This run uses the IHP SG13G2 PDK with a modified .lib file. The gates' delay, capacitance and power values were changed, so the results differ from those of the original IHP SG13G2. The other PDK files (.lef, .gds, wire RC) are unchanged.

$ cat src/rtl/fetch_unit_if.sv
// fetch_unit_if: bundles the fetch stage's signals toward execution and instruction memory.
//   redirect_v_i/redirect_pc_i : taken-branch redirect from execution
//   imem_req_o/imem_addr_o     : fetch request and word-aligned address
//   imem_gnt_i                 : request accepted this cycle
//   imem_rvalid_i/imem_rdata_i : in-order instruction response
//   inst_v_o/inst_o/pc_o       : fetched instruction and its PC to execution
// master = fetch unit side, slave = execution/memory side.
interface fetch_unit_if;
    logic        redirect_v_i;
    logic [31:0] redirect_pc_i;
    logic        imem_req_o;
    logic [31:0] imem_addr_o;
    logic        imem_gnt_i;
    logic        imem_rvalid_i;
    logic [31:0] imem_rdata_i;
    logic        inst_v_o;
    logic [31:0] inst_o;
    logic [31:0] pc_o;

    modport master (
        input  redirect_v_i, redirect_pc_i, imem_gnt_i, imem_rvalid_i, imem_rdata_i,
        output imem_req_o, imem_addr_o, inst_v_o, inst_o, pc_o
    );

    modport slave (
        output redirect_v_i, redirect_pc_i, imem_gnt_i, imem_rvalid_i, imem_rdata_i,
        input  imem_req_o, imem_addr_o, inst_v_o, inst_o, pc_o
    );
endinterface

$ cat src/rtl/fetch_unit.sv
// fetch_unit: instruction fetch stage.
// Issues sequential, pipelined word fetches to instruction memory (at most MAX_OUTSTANDING
// unanswered), pairs each response with its PC through a small PC queue and registers the pair
// toward execution. A redirect from execution squashes everything in flight or buffered.
// Ports:
//   clk   : clock
//   reset : synchronous, active-high reset
//   bus   : fetch_unit_if.master (redirect in, imem request/response, instruction out)
module fetch_unit #(
    parameter logic [31:0] RESET_PC        = 32'h0000_0000,
    parameter int unsigned MAX_OUTSTANDING = 2
) (
    input  logic         clk,
    input  logic         reset,
    fetch_unit_if.master bus
);

    localparam int unsigned CW = $clog2(MAX_OUTSTANDING + 1);
    localparam int unsigned PW = (MAX_OUTSTANDING > 1) ? $clog2(MAX_OUTSTANDING) : 1;
    localparam logic [CW-1:0] CntMax  = CW'(MAX_OUTSTANDING);
    localparam logic [PW-1:0] PtrLast = PW'(MAX_OUTSTANDING - 1);

    logic [31:0]   fetch_pc_q, fetch_pc_d;
    logic [CW-1:0] cnt_q, cnt_d;
    logic [CW-1:0] dcnt_q, dcnt_d;
    logic [PW-1:0] wr_ptr_q, wr_ptr_d;
    logic [PW-1:0] rd_ptr_q, rd_ptr_d;
    logic [31:0]   pc_fifo_q [MAX_OUTSTANDING];
    logic          inst_v_q, inst_v_d;
    logic [31:0]   inst_q, inst_d;
    logic [31:0]   pc_q, pc_d;

    logic req, accept, resp, discard, keep;

    function automatic logic [PW-1:0] ptr_inc(input logic [PW-1:0] p);
        return (p == PtrLast) ? '0 : p + 1'b1;
    endfunction

    assign req     = !reset && !bus.redirect_v_i && (cnt_q < CntMax);
    assign accept  = req && bus.imem_gnt_i;
    // A response with nothing outstanding is unsolicited and ignored entirely.
    assign resp    = bus.imem_rvalid_i && (cnt_q != '0);
    assign discard = resp && (dcnt_q != '0);
    // Responses landing in a redirect cycle belong to the squashed path.
    assign keep    = resp && (dcnt_q == '0) && !bus.redirect_v_i;

    always_comb begin
        fetch_pc_d = fetch_pc_q;
        cnt_d      = cnt_q;
        dcnt_d     = dcnt_q;
        wr_ptr_d   = wr_ptr_q;
        rd_ptr_d   = rd_ptr_q;
        inst_v_d   = keep;
        inst_d     = inst_q;
        pc_d       = pc_q;

        if (bus.redirect_v_i) begin
            fetch_pc_d = {bus.redirect_pc_i[31:2], 2'b00};
            wr_ptr_d   = '0;
            rd_ptr_d   = '0;
            // No request in a redirect cycle, so only the response can change cnt. Everything
            // still outstanding afterwards is wrong-path and must be dropped on return.
            cnt_d      = cnt_q - CW'(resp);
            dcnt_d     = cnt_q - CW'(resp);
        end else begin
            cnt_d = cnt_q + CW'(accept) - CW'(resp);
            if (accept) begin
                fetch_pc_d = fetch_pc_q + 32'd4;
                wr_ptr_d   = ptr_inc(wr_ptr_q);
            end
            if (discard) begin
                dcnt_d = dcnt_q - 1'b1;
            end
            if (keep) begin
                rd_ptr_d = ptr_inc(rd_ptr_q);
                inst_d   = bus.imem_rdata_i;
                pc_d     = pc_fifo_q[rd_ptr_q];
            end
        end
    end

    always_ff @(posedge clk) begin
        if (reset) begin
            fetch_pc_q <= RESET_PC;
            cnt_q      <= '0;
            dcnt_q     <= '0;
            wr_ptr_q   <= '0;
            rd_ptr_q   <= '0;
            inst_v_q   <= 1'b0;
            inst_q     <= '0;
            pc_q       <= '0;
        end else begin
            fetch_pc_q <= fetch_pc_d;
            cnt_q      <= cnt_d;
            dcnt_q     <= dcnt_d;
            wr_ptr_q   <= wr_ptr_d;
            rd_ptr_q   <= rd_ptr_d;
            inst_v_q   <= inst_v_d;
            inst_q     <= inst_d;
            pc_q       <= pc_d;
        end
    end

    // Queue storage needs no reset: occupancy is tracked by the pointers and counters.
    always_ff @(posedge clk) begin
        if (accept) begin
            pc_fifo_q[wr_ptr_q] <= fetch_pc_q;
        end
    end

    assign bus.imem_req_o  = req;
    assign bus.imem_addr_o = fetch_pc_q;
    // Combinational kill: execution samples the instruction at the same edge its redirect acts.
    assign bus.inst_v_o    = inst_v_q && !bus.redirect_v_i && !reset;
    assign bus.inst_o      = inst_q;
    assign bus.pc_o        = pc_q;

endmodule

$ cat src/flat_wrapper.sv
// flat-port wrapper written by rule: the top's interface ports become plain ports
module fetch_unit_flat 
#(
    parameter logic [31:0] RESET_PC        = 32'h0000_0000,
    parameter int unsigned MAX_OUTSTANDING = 2
)
  (clk, reset, bus_redirect_v_i, bus_redirect_pc_i, bus_imem_gnt_i, bus_imem_rvalid_i, bus_imem_rdata_i, bus_imem_req_o, bus_imem_addr_o, bus_inst_v_o, bus_inst_o, bus_pc_o);
  fetch_unit_if bus_i ();
  input  logic clk;
  input  logic reset;
  input wire logic [$bits(bus_i.redirect_v_i)-1:0] bus_redirect_v_i;
  input wire logic [$bits(bus_i.redirect_pc_i)-1:0] bus_redirect_pc_i;
  input wire logic [$bits(bus_i.imem_gnt_i)-1:0] bus_imem_gnt_i;
  input wire logic [$bits(bus_i.imem_rvalid_i)-1:0] bus_imem_rvalid_i;
  input wire logic [$bits(bus_i.imem_rdata_i)-1:0] bus_imem_rdata_i;
  output wire logic [$bits(bus_i.imem_req_o)-1:0] bus_imem_req_o;
  output wire logic [$bits(bus_i.imem_addr_o)-1:0] bus_imem_addr_o;
  output wire logic [$bits(bus_i.inst_v_o)-1:0] bus_inst_v_o;
  output wire logic [$bits(bus_i.inst_o)-1:0] bus_inst_o;
  output wire logic [$bits(bus_i.pc_o)-1:0] bus_pc_o;
  assign bus_i.redirect_v_i = bus_redirect_v_i;
  assign bus_i.redirect_pc_i = bus_redirect_pc_i;
  assign bus_i.imem_gnt_i = bus_imem_gnt_i;
  assign bus_i.imem_rvalid_i = bus_imem_rvalid_i;
  assign bus_i.imem_rdata_i = bus_imem_rdata_i;
  assign bus_imem_req_o = bus_i.imem_req_o;
  assign bus_imem_addr_o = bus_i.imem_addr_o;
  assign bus_inst_v_o = bus_i.inst_v_o;
  assign bus_inst_o = bus_i.inst_o;
  assign bus_pc_o = bus_i.pc_o;
  fetch_unit #(.RESET_PC(RESET_PC), .MAX_OUTSTANDING(MAX_OUTSTANDING)) u_core (.clk(clk), .reset(reset), .bus(bus_i));
endmodule
$ cat config.mk
export PLATFORM = ihp-sg13g2
export DESIGN_NAME = fetch_unit_flat
export DESIGN_NICKNAME = d
export VERILOG_FILES = /design/src/rtl/fetch_unit_if.sv /design/src/rtl/fetch_unit.sv /design/src/flat_wrapper.sv
export SDC_FILE = /design/constraint.sdc
export NUM_CORES = 1
export LEC_CHECK = 0
export ABC_CLOCK_PERIOD_IN_PS = 3600
export BUFFER_PORTS_ARGS = -buffer_cell sg13g2_buf_1
export CAP_MARGIN = 0
export CORE_MARGIN = 20
export CORE_UTILIZATION = 35
export CTS_BUF_LIST = sg13g2_buf_8
export CTS_CLUSTER_DIAMETER = 100
export DETAILED_ROUTE_END_ITERATION = 10
export LIB_FILES = /design/modified/sg13g2_stdcell_typ_1p20V_25C.lib
export RECOVER_POWER = 50
export SLEW_MARGIN = 30
export SYNTH_ARGS = -nofsm -noshare
export SYNTH_HDL_FRONTEND = slang
export SYNTH_SLANG_ARGS = --single-unit
$ cat constraint.sdc
create_clock -name clk -period 3.6 [get_ports clk]
set_input_delay 0.54 -clock clk [delete_from_list [all_inputs] [get_ports clk]]
set_output_delay 0.54 -clock clk [all_outputs]
set_load 0.02 [all_outputs]
$ cat ihp-sg13g2_excerpts/config.mk
# Some lines of ihp-sg13g2/config.mk
# A value set with ?= is a default, which the design's own settings replace.
export DONT_USE_CELLS += \
sg13g2_lgcp_1 \
sg13g2_sighold \
sg13g2_slgcp_1 \
sg13g2_dfrbp_2
export CORE_MARGIN ?= 17.5
export PLACE_DENSITY ?= 0.65
export MIN_ROUTING_LAYER    ?= Metal2
export MAX_ROUTING_LAYER    ?= Metal5
$ cat ihp-sg13g2_excerpts/tech.lef
# Some lines of ihp-sg13g2/lef/sg13g2_tech.lef
LAYER Metal2
  TYPE ROUTING ;
  DIRECTION VERTICAL ;
  PITCH 0.48 ;
  WIDTH 0.20 ;
END Metal2
LAYER Metal3
  TYPE ROUTING ;
  DIRECTION HORIZONTAL ;
  PITCH 0.42 ;
  WIDTH 0.20 ;
END Metal3
LAYER Metal4
  TYPE ROUTING ;
  DIRECTION VERTICAL ;
  PITCH 0.48 ;
  WIDTH 0.20 ;
END Metal4
LAYER Metal5
  TYPE ROUTING ;
  DIRECTION HORIZONTAL ;
  PITCH 0.42 ;
  WIDTH 0.20 ;
END Metal5
# Some lines of ihp-sg13g2/lef/sg13g2_stdcell.lef
SITE CoreSite
  CLASS CORE ;
  SIZE 0.48 BY 3.78 ;
END CoreSite
$ cat ihp-sg13g2_excerpts/setRC.tcl
# Some lines of ihp-sg13g2/setRC.tcl
# Resistance in kohm and capacitance in pF, per um of wire. Final timing uses extracted values instead.
set_layer_rc -layer Metal2 -resistance 2.53519E-03 -capacitance 1.69121E-04
set_layer_rc -layer Metal3 -resistance 1.54329E-03 -capacitance 1.82832E-04
set_layer_rc -layer Metal4 -resistance 6.31424E-04 -capacitance 1.66454E-04
set_layer_rc -layer Metal5 -resistance 6.84051E-04 -capacitance 8.57431E-05
set_wire_rc -signal -resistance 2.07259E-03 -capacitance 1.73072E-04
set_wire_rc -clock -resistance 2.48603E-03 -capacitance 1.44812E-04
$ cat ihp-sg13g2_excerpts/modified/cells.lib
/* Modified .lib (not the original IHP SG13G2 values) */
/* Excerpt of the modified library that the flow read. Cells: for some kinds of gate, the type with
   the most instances after synthesis of the first run. Some cells of the worst setup path after
   layout of the first run are included. Some of that path's arcs have their delay table, with only
   the index points near the path's slews and loads. Where several tables fit an arc's edges, the
   slowest sets its delay; tables that set no delay on this path are left out. The other tables are
   samples, cut to their first index points. Everything else is left out. */
/* /design/modified/sg13g2_stdcell_typ_1p20V_25C.lib (modified) */
library (sg13g2_stdcell_typ_1p20V_25C) {
  delay_model : table_lookup;
  capacitive_load_unit (1,pf);
  leakage_power_unit : "1pW";
  time_unit : "1ns";
  voltage_unit : "1V";
  nom_voltage : 1.2;
  power_lut_template (POWER_7x7ds1) {
    variable_1 : input_transition_time;
    variable_2 : total_output_net_capacitance;
  }
  lu_table_template (TIMING_DELAY_7x7ds1) {
    variable_1 : input_net_transition;
    variable_2 : total_output_net_capacitance;
  }
  power_lut_template (passive_POWER_7x1ds1) {
    variable_1 : input_transition_time;
  }
  cell (sg13g2_a21oi_1) {
    area : 9.072;
    cell_leakage_power : 136.228;
    pin (Y) {
      direction : "output";
      function : "!((A1*A2)+B1)";
      timing () {
        related_pin : "A1";
        timing_sense : negative_unate;
        timing_type : combinational;
        cell_rise (TIMING_DELAY_7x7ds1) {
          index_1 ("0.0186, 0.0966");
          index_2 ("0.001, 0.0234, 0.039");
          values ( \
            "0.041281, 0.157259, 0.236488", \
            "0.0639301, 0.185823, 0.265425" \
          );
        }
      }
    }
    pin (A1) {
      direction : "input";
      capacitance : 0.00229058;
    }
    pin (A2) {
      direction : "input";
      capacitance : 0.00231761;
    }
    pin (B1) {
      direction : "input";
      capacitance : 0.0021875;
    }
  }
  cell (sg13g2_and2_1) {
    area : 9.072;
    cell_leakage_power : 154.123;
    pin (X) {
      direction : "output";
      function : "(A*B)";
      timing () {
        related_pin : "A";
        timing_sense : positive_unate;
        timing_type : combinational;
        cell_rise (TIMING_DELAY_7x7ds1) {
          index_1 ("0.0186, 0.0966, 0.174");
          index_2 ("0.001, 0.0234, 0.039");
          values ( \
            "0.0755791, 0.153993, 0.203815", \
            "0.112275, 0.191799, 0.241534", \
            "0.136357, 0.216822, 0.266815" \
          );
        }
      }
    }
    pin (A) {
      direction : "input";
      capacitance : 0.00254256;
    }
    pin (B) {
      direction : "input";
      capacitance : 0.00253612;
    }
  }
  cell (sg13g2_buf_1) {
    area : 7.2576;
    cell_leakage_power : 238.285;
    pin (X) {
      direction : "output";
      function : "A";
      timing () {
        related_pin : "A";
        timing_sense : positive_unate;
        timing_type : combinational;
        cell_rise (TIMING_DELAY_7x7ds1) {
          index_1 ("0.0186, 0.0966, 0.174, 0.3294");
          index_2 ("0.001, 0.0234, 0.039, 0.0648, 0.108");
          values ( \
            "0.0417488, 0.0968646, 0.133468, 0.193888, 0.294814", \
            "0.0696984, 0.125352, 0.162015, 0.22234, 0.32342", \
            "0.0871819, 0.143454, 0.180048, 0.240474, 0.34142", \
            "0.111643, 0.170271, 0.206796, 0.266949, 0.367776" \
          );
        }
      }
    }
    pin (A) {
      direction : "input";
      capacitance : 0.00235393;
    }
  }
  cell (sg13g2_dfrbpq_1) {
    area : 48.9888;
    cell_leakage_power : 1061.87;
    pin (Q) {
      direction : "output";
      function : "IQ";
      timing () {
        related_pin : "CLK";
        timing_sense : non_unate;
        timing_type : rising_edge;
        cell_rise (TIMING_DELAY_7x7ds1) {
          index_1 ("0.0186, 0.0966");
          index_2 ("0.001, 0.0234, 0.039");
          values ( \
            "0.110982, 0.157305, 0.188059", \
            "0.137657, 0.184388, 0.215225" \
          );
        }
      }
    }
    pin (CLK) {
      direction : "input";
      capacitance : 0.00199417;
      internal_power () {
        rise_power (passive_POWER_7x1ds1) {
          index_1 ("0.0186, 0.0966");
          values ( \
            "0.00894791, 0.00863501" \
          );
        }
      }
    }
    pin (D) {
      direction : "input";
      capacitance : 0.00102213;
    }
    pin (RESET_B) {
      direction : "input";
      capacitance : 0.0036624;
    }
    ff (IQ,IQN) {
      clear : "RESET_B'";
      clocked_on : "CLK";
      next_state : "D";
    }
  }
  cell (sg13g2_inv_1) {
    area : 5.4432;
    cell_leakage_power : 152.468;
    pin (Y) {
      direction : "output";
      function : "!(A)";
      timing () {
        related_pin : "A";
        timing_sense : negative_unate;
        timing_type : combinational;
        cell_rise (TIMING_DELAY_7x7ds1) {
          index_1 ("0.0186, 0.0966");
          index_2 ("0.001, 0.0234");
          values ( \
            "0.0238551, 0.0984804", \
            "0.0462067, 0.14776" \
          );
        }
      }
    }
    pin (A) {
      direction : "input";
      capacitance : 0.00263805;
    }
  }
  cell (sg13g2_mux2_1) {
    area : 18.144;
    cell_leakage_power : 418.776;
    pin (X) {
      direction : "output";
      function : "(!S*A0)+(S*A1)";
      timing () {
        related_pin : "S";
        timing_sense : negative_unate;
        timing_type : combinational;
        when : "(A0 * !A1)";
        cell_fall (TIMING_DELAY_7x7ds1) {
          index_1 ("0.0966, 0.174");
          index_2 ("0.001, 0.0234");
          values ( \
            "0.175432, 0.242757", \
            "0.197131, 0.264336" \
          );
        }
      }
      internal_power () {
        related_pin : "S";
        rise_power (POWER_7x7ds1) {
          index_1 ("0.0186, 0.0966, 0.174");
          index_2 ("0.001, 0.0234, 0.039");
          values ( \
            "0.00644451, 0.00671473, 0.00673426", \
            "0.00637966, 0.00663618, 0.00667764", \
            "0.0063575, 0.00656376, 0.00660749" \
          );
        }
      }
    }
    pin (A0) {
      direction : "input";
      capacitance : 0.00247469;
    }
    pin (A1) {
      direction : "input";
      capacitance : 0.0025673;
    }
    pin (S) {
      direction : "input";
      capacitance : 0.00449478;
    }
  }
  cell (sg13g2_nand2_1) {
    area : 7.2576;
    cell_leakage_power : 149.492;
    pin (Y) {
      direction : "output";
      function : "!(A*B)";
      internal_power () {
        related_pin : "B";
        rise_power (POWER_7x7ds1) {
          index_1 ("0.0186, 0.0966");
          index_2 ("0.001, 0.0234, 0.039");
          values ( \
            "0.0012468, 0.0013411, 0.00132532", \
            "0.00114929, 0.00125409, 0.00125741" \
          );
        }
      }
    }
    pin (A) {
      direction : "input";
      capacitance : 0.00219331;
    }
    pin (B) {
      direction : "input";
      capacitance : 0.00226337;
    }
  }
  cell (sg13g2_nand2b_1) {
    area : 9.072;
    pin (Y) {
      direction : "output";
      function : "!(!A_N*B)";
      timing () {
        related_pin : "B";
        timing_sense : negative_unate;
        timing_type : combinational;
        cell_fall (TIMING_DELAY_7x7ds1) {
          index_1 ("0.0186, 0.0966");
          index_2 ("0.001, 0.0234");
          values ( \
            "0.0306629, 0.10733", \
            "0.049547, 0.136052" \
          );
        }
      }
    }
    pin (A_N) {
      direction : "input";
      capacitance : 0.00170406;
    }
    pin (B) {
      direction : "input";
      capacitance : 0.00229928;
    }
  }
  cell (sg13g2_nor2_1) {
    area : 7.2576;
    cell_leakage_power : 111.947;
    pin (Y) {
      direction : "output";
      function : "!(A+B)";
    }
    pin (A) {
      direction : "input";
      capacitance : 0.00337515;
    }
    pin (B) {
      direction : "input";
      capacitance : 0.00324016;
    }
  }
  cell (sg13g2_nor2b_2) {
    area : 12.7008;
    pin (Y) {
      direction : "output";
      function : "!(A+!B_N)";
      timing () {
        related_pin : "B_N";
        timing_sense : positive_unate;
        timing_type : combinational;
        cell_rise (TIMING_DELAY_7x7ds1) {
          index_1 ("0.0186, 0.0966, 0.174");
          index_2 ("0.0468, 0.078");
          values ( \
            "0.2418, 0.343271", \
            "0.284904, 0.386697", \
            "0.314328, 0.416082" \
          );
        }
      }
    }
    pin (A) {
      direction : "input";
      capacitance : 0.00629553;
    }
    pin (B_N) {
      direction : "input";
      capacitance : 0.00297532;
    }
  }
  cell (sg13g2_nor3_1) {
    area : 9.072;
    pin (Y) {
      direction : "output";
      function : "!(A+B+C)";
      timing () {
        related_pin : "C";
        timing_sense : negative_unate;
        timing_type : combinational;
        cell_rise (TIMING_DELAY_7x7ds1) {
          index_1 ("0.0186, 0.0966, 0.174, 0.3294");
          index_2 ("0.001, 0.0234");
          values ( \
            "0.0621161, 0.28917", \
            "0.0903186, 0.322412", \
            "0.108929, 0.356681", \
            "0.134956, 0.424271" \
          );
        }
      }
    }
    pin (A) {
      direction : "input";
      capacitance : 0.00334219;
    }
    pin (B) {
      direction : "input";
      capacitance : 0.00335471;
    }
    pin (C) {
      direction : "input";
      capacitance : 0.00321762;
    }
  }
  cell (sg13g2_o21ai_1) {
    area : 9.072;
    cell_leakage_power : 215.288;
    pin (Y) {
      direction : "output";
      function : "!((A1+A2)*B1)";
      timing () {
        related_pin : "A1";
        timing_sense : negative_unate;
        timing_type : combinational;
        cell_rise (TIMING_DELAY_7x7ds1) {
          index_1 ("0.0186, 0.0966");
          index_2 ("0.001, 0.0234");
          values ( \
            "0.0594889, 0.199028", \
            "0.08486, 0.227868" \
          );
        }
      }
    }
    pin (A1) {
      direction : "input";
      capacitance : 0.00246123;
    }
    pin (A2) {
      direction : "input";
      capacitance : 0.00243864;
    }
    pin (B1) {
      direction : "input";
      capacitance : 0.00234303;
    }
  }
  cell (sg13g2_or4_1) {
    area : 14.5152;
    cell_leakage_power : 163.824;
    pin (X) {
      direction : "output";
      function : "(A+B+C+D)";
      timing () {
        related_pin : "A";
        timing_sense : positive_unate;
        timing_type : combinational;
        cell_rise (TIMING_DELAY_7x7ds1) {
          index_1 ("0.0186, 0.0966, 0.174");
          index_2 ("0.001, 0.0234, 0.039");
          values ( \
            "0.049987, 0.101521, 0.134218", \
            "0.0818662, 0.133287, 0.165995", \
            "0.103895, 0.15623, 0.188819" \
          );
        }
      }
    }
    pin (A) {
      direction : "input";
      capacitance : 0.00186325;
    }
    pin (B) {
      direction : "input";
      capacitance : 0.00179795;
    }
    pin (C) {
      direction : "input";
      capacitance : 0.00177436;
    }
    pin (D) {
      direction : "input";
      capacitance : 0.00171525;
    }
  }
  cell (sg13g2_tiehi) {
    area : 7.2576;
    cell_leakage_power : 97.551;
    pin (L_HI) {
      direction : "output";
      function : "1";
    }
  }
  cell (sg13g2_xor2_1) {
    area : 14.5152;
    cell_leakage_power : 206.995;
    pin (X) {
      direction : "output";
      function : "(A^B)";
      timing () {
        related_pin : "A";
        timing_sense : non_unate;
        timing_type : combinational;
        cell_rise (TIMING_DELAY_7x7ds1) {
          index_1 ("0.0186, 0.0966, 0.174");
          index_2 ("0.001, 0.0234");
          values ( \
            "0.0481555, 0.156347", \
            "0.0716185, 0.183489", \
            "0.085977, 0.206337" \
          );
        }
      }
    }
    pin (A) {
      direction : "input";
      capacitance : 0.00620489;
    }
    pin (B) {
      direction : "input";
      capacitance : 0.00554646;
    }
  }
}
(results with the modified .lib)
* The excerpt's cells in the synthesized netlist of the first run
Cells by type:
- dfrbpq_1 | count 159, total area 7789.2 um^2
- mux2_1 | count 98, total area 1778.1 um^2
- nand2_1 | count 90, total area 653.2 um^2
- nor2_1 | count 68, total area 493.5 um^2
- a21oi_1 | count 55, total area 499.0 um^2
- buf_1 | count 47, total area 341.1 um^2
- nor3_1 | count 35, total area 317.5 um^2
- o21ai_1 | count 24, total area 217.7 um^2
- xor2_1 | count 18, total area 261.3 um^2
- and2_1 | count 14, total area 127.0 um^2
- nand2b_1 | count 5, total area 45.4 um^2
- inv_1 | count 3, total area 16.3 um^2
- or4_1 | count 1, total area 14.5 um^2
- nor2b_2 | count 1, total area 12.7 um^2
- tiehi | count 1, total area 7.3 um^2
- other types (17) | count 83, total area 1059.5 um^2
- all cells | count 702, total area 13633.3 um^2

* Cell delays on the worst setup path of the routed design of the first run
Extracted parasitics: loads include the wires, and delays are computed at the effective capacitance, not at the whole load.
Start of the path: path kind input to register, arrival at the input port 0.5400 ns
Arcs:
- buf_1 | pins A -> X, edges rise -> rise, wire delay to the input 0.0000 ns, input transition 0.0001 ns, fanout 5, load 0.0206 pF, arc delay 0.0832 ns, arrival at the output 0.6232 ns
- nand2b_1 | pins B -> Y, edges rise -> fall, wire delay to the input 0.0002 ns, input transition 0.0765 ns, fanout 4, load 0.0217 pF, arc delay 0.1221 ns, arrival at the output 0.7456 ns
- nor3_1 | pins C -> Y, edges fall -> rise, wire delay to the input 0.0001 ns, input transition 0.1121 ns, fanout 3, load 0.0162 pF, arc delay 0.2541 ns, arrival at the output 0.9998 ns
- buf_1 | pins A -> X, edges rise -> rise, wire delay to the input 0.0001 ns, input transition 0.2746 ns, fanout 8, load 0.0439 pF, arc delay 0.2080 ns, arrival at the output 1.2079 ns
- nor2b_2 | pins B_N -> Y, edges rise -> rise, wire delay to the input 0.0012 ns, input transition 0.1552 ns, fanout 7, load 0.0488 pF, arc delay 0.3131 ns, arrival at the output 1.5222 ns
- buf_1 | pins A -> X, edges rise -> rise, wire delay to the input 0.0006 ns, input transition 0.2397 ns, fanout 8, load 0.0582 pF, arc delay 0.2357 ns, arrival at the output 1.7585 ns
- buf_1 | pins A -> X, edges rise -> rise, wire delay to the input 0.0004 ns, input transition 0.2029 ns, fanout 4, load 0.0276 pF, arc delay 0.1581 ns, arrival at the output 1.9170 ns
- mux2_1 | pins S -> X, edges rise -> fall, wire delay to the input 0.0002 ns, input transition 0.1003 ns, fanout 1, load 0.0033 pF, arc delay 0.1833 ns, arrival at the output 2.1005 ns
End of the path: arrival 2.1005 ns, required time 3.7620 ns, slack 1.6615 ns

(results with the modified .lib)
==> flow_summary.yaml, run 1 <==
run_status:
  status: "complete, but fails checks"
  violations: "fanout limit"
sta:
  slew_headroom_pct: 65.4
  drv_fanout: 1
  finalMaxSlewViolations: 0
  tightest_slew_ps: 867
  finalHoldViolCount: 0
  fmax_mhz: 516
  finClkSkew_ps: 5.35
  setup_tns_ps: 0
  fin_crit_sh_pct: 53.8
  rsz0062_at_grt: "false"
  setup_violations: 0
  fin_crit_ps: 1940
route:
  drt_iter0_markers: 171
  routedWlPerCell_um: 26.2
  drc: 0
  firstDrtPassIters: 4
  wl_metal4_um: 194
  vias_per_cell: 5.23
  vias: 5610
  antenna_left: 0
  drt_wl_total_um: 28100
  wl_metal3_um: 13500
  metal2Wirelength_um: 14300
synthesis:
  ys.flop_type: "dfrbpq_1"
  syn_inst: 702
  yosysSeqAreaShare_pct: 57.1
  ys.warnings.count: 1
  synth_top_area_cell: "dfrbpq_1"
  ys_seq_elements: 159
  syn_area_um2: 13600
  ys_top_cells_by_area: "dfrbpq_1 (57%), mux2_1 (13%), nand2_1 (4.8%), a21oi_1 (3.7%), nor2_1 (3.6%)"
  synth.top_cell.area_share_pct: 57.1
  synthDistinctLibCells: 32
  synth_commonest_cells: "dfrbpq_1 (159), mux2_1 (98), nand2_1 (90)"
  yosysMostFrequentCell: "dfrbpq_1"
  syn_avg_cell_area_um2: 19.4
place:
  dp_hpwl_um: 21600
  gp_congestion: 0.512
  numPortBuffers: 160
clocking:
  clk-insertion-delay-late_ps: 250
  ctsHoldBuffers: 0
  postCtsResizedCells: 0
  post-cts-setup-buffer-count: 0
  cts.sinks: 159
  h-tree-depth: 5
  clk_pin_slew_ps: 20
  cts_tree: "done"
  clk_path_buf_depth: 3
  root_buffer: "buf_8"
  numCtsBuffers: 49
global_routing:
  grt_usage_pct: 6.61
  grt.overflow.total: 0
  grt_pass1_vias: 5935
  grt_max_degree: 17
  grt_pass1_wl_um: 42000
  antenna_found_initial: 0
critical_path:
  crit_required_ps: 3760
  crit_path_start_kind: "primary input"
  crit_fanout: 8
  arrival_ps: 2100
  worstSetupPathType: "in2reg"
  r2r_slack_ps: 2020
  endpoint_kind: "register"
final_layout:
  area_growth_pct: 24.4
  antenna_cells: 0
  nNetsFinal: 1143
  drive_gt1_share_pct: 4.66
floorplanning:
  die_area_um2: 56300
  nWellTaps: 0
  fp.dieW_um: 237
  ios: 167
  num_rows: 51
  start_util_pct: 35.9
  fp.dieH_um: 237
  core-area_um2: 37900
power:
  cellPowerDensity_nw_per_um2: 224
  ir_drop_v: 0.00791
  p_total_uw: 3800
  cellLeakagePower_uw: 2.37
flow_run:
  maxCapViolations: 0
hold_path:
  hp-class: "reg2reg"
-- critical path, cell delays in order --
cell	delay, ps
buf_1	80
nand2b_1	120
nor3_1	250
buf_1	210
nor2b_2	310
buf_1	240
buf_1	160
mux2_1	180
-- where the power goes --
| part | internal (µW) | switching (µW) |
|---|---|---|
| Sequential | 2060 | 48.9 |
| Clock | 1010 | 488 |
| Combinational | 86.0 | 111 |
| Total | 3150 | 648 |
-- cell families after synthesis --
group                  count (synthesis)  share of synthesized area (%)
AO/OA/AOI/OAI                         84                           5.71
XOR/XNOR                              24                           2.56
buffers and inverters                 66                           4.55
flip-flops                           159                           57.1
multiplexers                          98                           13.0
other                                  2                          0.106
AND/OR/NAND/NOR                      269                           16.9
-- final cells by class --
class	instances	area [µm²]
Clock buffer	49	1160
Clock inverter	1	5.44
Fill cell	2291	21000
Inverter	3	16.3
Multi-Input combinational cell	475	5190
Sequential cell	159	7790
Tie cell	163	1180
Timing Repair Buffer	223	1620
-- registers in the layout (all words and copies together) (netlist names) --
register,flops
u_core.inst_v_q,1
u_core.pc_fifo_q,60
u_core.wr_ptr_q,1
u_core.bus.inst_o,32
u_core.bus.imem_addr_o,30
u_core.dcnt_q,2
u_core.rd_ptr_q,1
u_core.cnt_q,2
u_core.bus.pc_o,30
-- placed cells by master (no fill, tap or decap), types with 2 or more instances in the layout --
cell type  instances
tielo              4
nor3_1            36
and3_1             7
nor4_1             6
nand2b_1           5
o21ai_1           24
tiehi            159
buf_8             49
dfrbpq_1         159
and4_1             9
nor2b_1            3
nand3_1            9
nor2_1            68
xor2_1            18
mux2_1            98
a21o_1             2
nand4_1           19
a22oi_1            2
a21oi_1           55
nand2_1           90
inv_1              4
buf_1            223
and2_1            14
xnor2_1            6
-- per-stage QoR --
| step | util [%] | hold slack (ps) | cells | cell area [µm²] | worst slack (ps) |
|---|---|---|---|---|---|
| after floorplan | - | 210 | 863 | 14800 | 1880 |
| after global placement | 41.7 | 203 | 1023 | 15800 | 1510 |
| after global routing | 44.7 | 222 | 1073 | 17000 | 1580 |
| after CTS | 44.7 | 210 | 1073 | 17000 | 1770 |
| final | 44.7 | 207 | 1073 | 17000 | 1660 |
| after detailed placement | 41.7 | 206 | 1023 | 15800 | 1500 |
-- final timing paths --
path / start / endpoint / depth (start not counted)
setup reg to reg: u_core.cnt_q[1]$_SDFF_PP0_ / u_core.pc_fifo_q[0][10]$_DFFE_PP_ / 6
setup / recovery: bus_imem_gnt_i / u_core.pc_fifo_q[0][10]$_DFFE_PP_ / 8
hold / removal: u_core.bus.inst_o[0]$_SDFFE_PP0P_ / u_core.bus.inst_o[0]$_SDFFE_PP0P_ / 2
hold reg to reg: u_core.bus.inst_o[0]$_SDFFE_PP0P_ / u_core.bus.inst_o[0]$_SDFFE_PP0P_ / 2
-- routing by layer --
metal	share of wire [%]	up-vias	GRT usage, %
Metal1	-	3117	-
Metal5	0.025	-	0
Metal2	51	2436	15.4
Metal3	48	55	11.4
Metal4	0.69	2	0
No activity file was read; power rests on OpenSTA's default activity.
==> run 2, diff against run 1 <==
ABC_CLOCK_PERIOD_IN_PS = 1600   (was 3600)
clock period = 1.6 ns   (was 3.6 ns; I/O delays follow)
(results with the modified .lib)
==> flow_summary.yaml, run 2 (synthesized netlist as in run 1, its figures left out) <==
route:
  vias_per_cell: 5.25
  metal2Wirelength_um: 14500
  vias: 5681
  wl_metal4_um: 393
  antenna_left: 0
  drt_wl_total_um: 28300
  drt_iter0_markers: 201
  top_layer_used: "Metal4"
  wl_metal3_um: 13500
  firstDrtPassIters: 4
  routedWlPerCell_um: 26.2
  drc: 0
critical_path:
  crit_path_start_kind: "register"
  arrival_ps: 1510
  crit_fanout: 8
  rr_endpoint: "u_core.bus.imem_addr_o[27]$_SDFFE_PP0P_"
  worstPathCellList: "and4_1, and4_1, buf_1, nand4_1, mux2_1, a21oi_1"
  crit_family: "simple AND/OR/NAND/NOR gates"
  cpMaxStageDelayCell: "and4_1"
  slowest_delay_ps: 300
  cpMostUsedCell: "and4_1"
  rr_startpoint: "u_core.bus.imem_addr_o[12]$_SDFFE_PP0P_"
  worstSetupPathType: "reg2reg"
  path_buf_inv: 1
  rr_worst_depth: 6
  r2r_slack_ps: 240
  crit_required_ps: 1760
  endpoint_kind: "register"
clocking:
  root_buffer: "buf_8"
  numCtsBuffers: 49
  cts.sinks: 159
  h-tree-depth: 5
  clk_pin_slew_ps: 20
  clk-insertion-delay-late_ps: 250
  post-cts-setup-buffer-count: 0
  cts_tree: "done"
  postCtsResizedCells: 0
  clk_path_buf_depth: 3
  ctsHoldBuffers: 0
global_routing:
  grt_pass1_wl_um: 42600
  grt_usage_pct: 6.69
  grt.overflow.total: 0
  antenna_found_initial: 0
  grt_pass1_vias: 6021
  grt_max_degree: 17
sta:
  fmax_mhz: 736
  tightest_slew_ps: 302
  fin_crit_sh_pct: 84.9
  drv_fanout: 1
  finalMaxSlewViolations: 0
  finClkSkew_ps: 5.33
  slew_headroom_pct: 87.9
  fin_crit_ps: 1360
  rsz0062_at_grt: "false"
  setup_violations: 0
  finalHoldViolCount: 0
  setup_tns_ps: 0
run_status:
  violations: "fanout limit"
  status: "complete, but fails checks"
final_layout:
  nNetsFinal: 1152
  regMostFlops: "u_core.pc_fifo_q"
  antenna_cells: 0
  final_cell_mix: "buf_1 (224), dfrbpq_1 (159), tiehi (159), mux2_1 (98), nand2_1 (90)"
  drive_gt1_share_pct: 5.45
  largest_register_ff_count: 60
  fin_util_pct: 45.0
  area_growth_pct: 25.2
  final_common_cell: "buf_1"
power:
  p_clk_share_pct: 39.2
  switchingPower_uw: 1440
  power_switching_share_pct: 16.9
  intPower_uw: 7090
  p_comb_share_pct: 5.3
  cellLeakagePower_uw: 2.36
  p_total_uw: 8530
  power_frac_seq_pct: 55.5
  ir_drop_v: 0.00796
  cellPowerDensity_nw_per_um2: 500
floorplanning:
  fp.dieW_um: 237
  fp.dieH_um: 237
  die_area_um2: 56300
  core-area_um2: 37900
  num_rows: 51
  nWellTaps: 0
  ios: 167
  start_util_pct: 35.9
place:
  gp_congestion: 0.510
  dp_hpwl_um: 22100
  numPortBuffers: 160
hold_path:
  whs_path_depth: 3
  hp-class: "in2reg"
  hold_end: "u_core.bus.inst_o[6]$_SDFFE_PP0P_"
  hold_start: "bus_imem_rdata_i[6]"
flow_run:
  maxCapViolations: 0
==> run 2: cell count changes in the layout (fill, tap and decap cells not counted), sizes merged <==
cell  before  now
buf      272  281
==> run 2: how the worst max path moves through the flow <==
| stage | from | endpoint | slack (ps) | cells after the start |
|---|---|---|---|---|
| after floorplan | reset | u_core.pc_fifo_q[0][24]$_DFFE_PP_ | 380 | 7 |
| after global placement | bus_imem_gnt_i | u_core.pc_fifo_q[0][29]$_DFFE_PP_ | 140 | 6 |
| after detailed placement | bus_imem_gnt_i | u_core.pc_fifo_q[0][16]$_DFFE_PP_ | 110 | 6 |
| after CTS | u_core.cnt_q[1]$_SDFF_PP0_ | u_core.bus.pc_o[26]$_SDFFE_PP0P_ | 250 | 7 |
| after global routing | u_core.cnt_q[1]$_SDFF_PP0_ | u_core.bus.pc_o[25]$_SDFFE_PP0P_ | 120 | 7 |
| final | u_core.bus.imem_addr_o[12]$_SDFFE_PP0P_ | u_core.bus.imem_addr_o[27]$_SDFFE_PP0P_ | 240 | 6 |
==> run 2: per-layer routing <==
metal	global-route usage (%)	up-vias
Metal4	0.0779	0
Metal5	0	-
Metal2	15.9	2484
Metal3	11.2	65
Metal1	-	3132
==> run 2: power groups by stage <==
stage / Sequential, µW / Combinational, µW / Clock [µW]
after floorplan: 4760 / 277 / 0
after global placement: 4760 / 444 / 0
after detailed placement: 4770 / 449 / 0
after CTS: 4740 / 452 / 3410
after global routing: 4760 / 513 / 3590
final: 4740 / 451 / 3350
==> run 2: layout make-up <==
class | count | area [µm²]
Timing Repair Buffer | 232 | 1720
Fill cell | 2305 | 20900
Tie cell | 163 | 1180
Inverter | 3 | 16.3
Multi-Input combinational cell | 475 | 5200
Sequential cell | 159 | 7790
Clock buffer | 49 | 1160
Clock inverter | 1 | 5.44
==> run 2: through the flow <==
stage	hold slack [ps]	cells	setup slack, ps	area (µm²)
6_report	117	1082	242	17100
2_1_floorplan	210	863	379	14800
5_1_grt	95.5	1082	123	17100
3_3_place_gp	203	1032	136	15900
4_1_cts	97.1	1082	251	17100
3_5_place_dp	206	1032	115	15900
==> run 2: worst register-to-register path, delay by kind of cell, from the launching register on <==
family / cells / stage delay (ps)
flops: 1 / 170
compound gates: 1 / 80
simple gates: 3 / 690
buf+inv: 1 / 170
mux: 1 / 150
==> run 3, diff against run 2 <==
ABC_AREA = 1   (was unset)
ABC_CLOCK_PERIOD_IN_PS = 1350   (was 1600)
clock period = 1.35 ns   (was 1.6 ns; I/O delays follow)
(results with the modified .lib)
==> flow_summary.yaml, run 3 <==
sta:
  fin_crit_sh_pct: 148
  finClkSkew_ps: 3.70
  rsz0062_at_grt: "true"
  setup_violations: 17
  fmax_mhz: 501
  setup_tns_ps: -6380
  finalHoldViolCount: 0
  finalMaxSlewViolations: 0
  tightest_slew_ps: 200
  slew_headroom_pct: 92.0
  fin_crit_ps: 2000
  postLayoutSetupSlackWorst_ps: -645
  drv_fanout: 1
clocking:
  cts.sinks: 159
  clk_path_buf_depth: 3
  clk_pin_slew_ps: 20
  clk-insertion-delay-late_ps: 250
  root_buffer: "buf_8"
  cts_tree: "done"
  h-tree-depth: 5
  numCtsBuffers: 49
place:
  gp_congestion: 0.503
  dp_hpwl_um: 23300
  pre_cts_ws_ps: -563
  numPortBuffers: 160
floorplanning:
  core-area_um2: 37800
  start_util_pct: 35.8
  ios: 167
  nWellTaps: 0
  die_area_um2: 56100
  fp.dieH_um: 237
  fp.dieW_um: 237
  num_rows: 51
critical_path:
  cpMostUsedCell: "buf_1"
  worstSetupPathType: "reg2reg"
  cpMaxStageDelayCell: "dfrbpq_2"
  crit_fanout: 2
  slowest_delay_ps: 130
  crit_required_ps: 1510
  arrival_ps: 2160
  endpoint_kind: "register"
  crit_path_start_kind: "register"
global_routing:
  grt_pass1_wl_um: 45100
  grt.overflow.total: 0
  grt_pass1_vias: 6733
  grt_usage_pct: 7.04
  antenna_found_initial: 0
  grt_max_degree: 17
synthesis:
  ys_seq_elements: 159
  synth_top_area_cell: "dfrbpq_1"
  syn_area_um2: 13600
  syn_avg_cell_area_um2: 15.9
  yosysSeqAreaShare_pct: 57.4
  ys.flop_type: "dfrbpq_1"
  synthDistinctLibCells: 24
  ys_top_cells_by_area: "dfrbpq_1 (57%), o21ai_1 (10%), nand2_1 (7.2%), a21oi_1 (6.1%), inv_1 (5.7%)"
  syn_inst: 855
  ys.warnings.count: 1
  yosysMostFrequentCell: "dfrbpq_1"
  synth_commonest_cells: "dfrbpq_1 (159), o21ai_1 (155), inv_1 (141)"
  synth.top_cell.area_share_pct: 57.4
final_layout:
  regMostFlops: "u_core.pc_fifo_q"
  nNetsFinal: 1396
  area_growth_pct: 32.0
  antenna_cells: 0
  largest_register_ff_count: 60
  drive_gt1_share_pct: 7.39
  final_common_cell: "buf_1"
  final_cell_mix: "buf_1 (297), tiehi (159), dfrbpq_1 (156), o21ai_1 (155), inv_1 (140)"
route:
  antenna_left: 0
  drt_iter0_markers: 283
  vias: 6730
  firstDrtPassIters: 4
  routedWlPerCell_um: 22.8
  drc: 0
  vias_per_cell: 5.07
  drt_wl_total_um: 30200
flow_run:
  maxCapViolations: 0
power:
  ir_drop_v: 0.00843
  cellPowerDensity_nw_per_um2: 568
  cellLeakagePower_uw: 2.28
run_status:
  violations: "fanout limit, setup timing"
  status: "complete, but fails checks"
hold_path:
  hp-class: "in2reg"
==> run 3: repair_timing <==
item	in CTS	in global routing
setup buffers	25	34
endpoints found under the hold margin	0	0
pin swaps	6	14
hold buffers	0	0
endpoints found under the setup margin	14	16
gates resized for setup	4	20
==> run 3: path summary, 6_finish.rpt <==
path | from | end | slack, ps | depth (start not counted)
worst max-delay path | u_core.bus.imem_addr_o[3]$_SDFFE_PP0P_ | u_core.bus.imem_addr_o[4]$_SDFFE_PP0P_ | -650 | 31
worst max register to register | u_core.bus.imem_addr_o[3]$_SDFFE_PP0P_ | u_core.bus.imem_addr_o[4]$_SDFFE_PP0P_ | -650 | 31
worst min register to register | u_core.pc_fifo_q[0][28]$_DFFE_PP_ | u_core.pc_fifo_q[0][28]$_DFFE_PP_ | 200 | 2
worst min-delay path | bus_imem_rdata_i[18] | u_core.bus.inst_o[18]$_SDFFE_PP0P_ | 80 | 3
==> run 3: power by group <==
part / switching (µW) / internal [µW] / total, µW
Sequential: 79.1 / 5440 / 5520
Combinational: 409 / 218 / 627
Clock: 1340 / 2680 / 4030
==> run 3: metrics by stage <==
step / util [%] / total power [µW] / std cells / hold WS [ps] / area (µm²)
floorplan: - / 5910 / 1016 / 188 / 14700
CTS: 46.8 / 10200 / 1310 / 59.3 / 17700
detailed placement: 43.2 / 6170 / 1234 / 197 / 16300
finish: 47.3 / 10200 / 1327 / 82.7 / 17900
global route: 47.3 / 10600 / 1327 / 48.2 / 17900
global placement: 43.2 / 6160 / 1233 / 195 / 16300
==> run 3: critical path, delay by kind of cell (launching register included) <==
family	cells	cell delay (ps)
AO/OA/AOI/OAI	2	110
buffers and inverters	27	1520
flip-flops	1	130
AND/OR/NAND/NOR	2	140
==> run 3: area by class of cell <==
| type | count | area (µm²) |
|---|---|---|
| Clock inverter | 2 | 10.9 |
| Timing Repair Buffer | 317 | 2390 |
| Fill cell | 2313 | 19900 |
| Sequential cell | 159 | 7790 |
| Multi-Input combinational cell | 491 | 4560 |
| Tie cell | 163 | 1180 |
| Inverter | 146 | 813 |
| Clock buffer | 49 | 1160 |
==> run 3: cells by family after synthesis <==
family	after synthesis	synth area share, %
AND/OR/NAND/NOR	209	12.3
flip-flops	159	57.4
other	2	0.107
AO/OA/AOI/OAI	251	17.0
multiplexers	30	4.01
XOR/XNOR	1	0.107
buffers and inverters	203	9.11
==> run 3: layer usage <==
metal / GRT usage [%] / part of all wire [%] / wire, µm
Metal2: 18.1 / 57 / 17300
Metal3: 10.8 / 41 / 12500
Metal4: 0 / 1.7 / 516
Metal5: 0 / 0 / 0
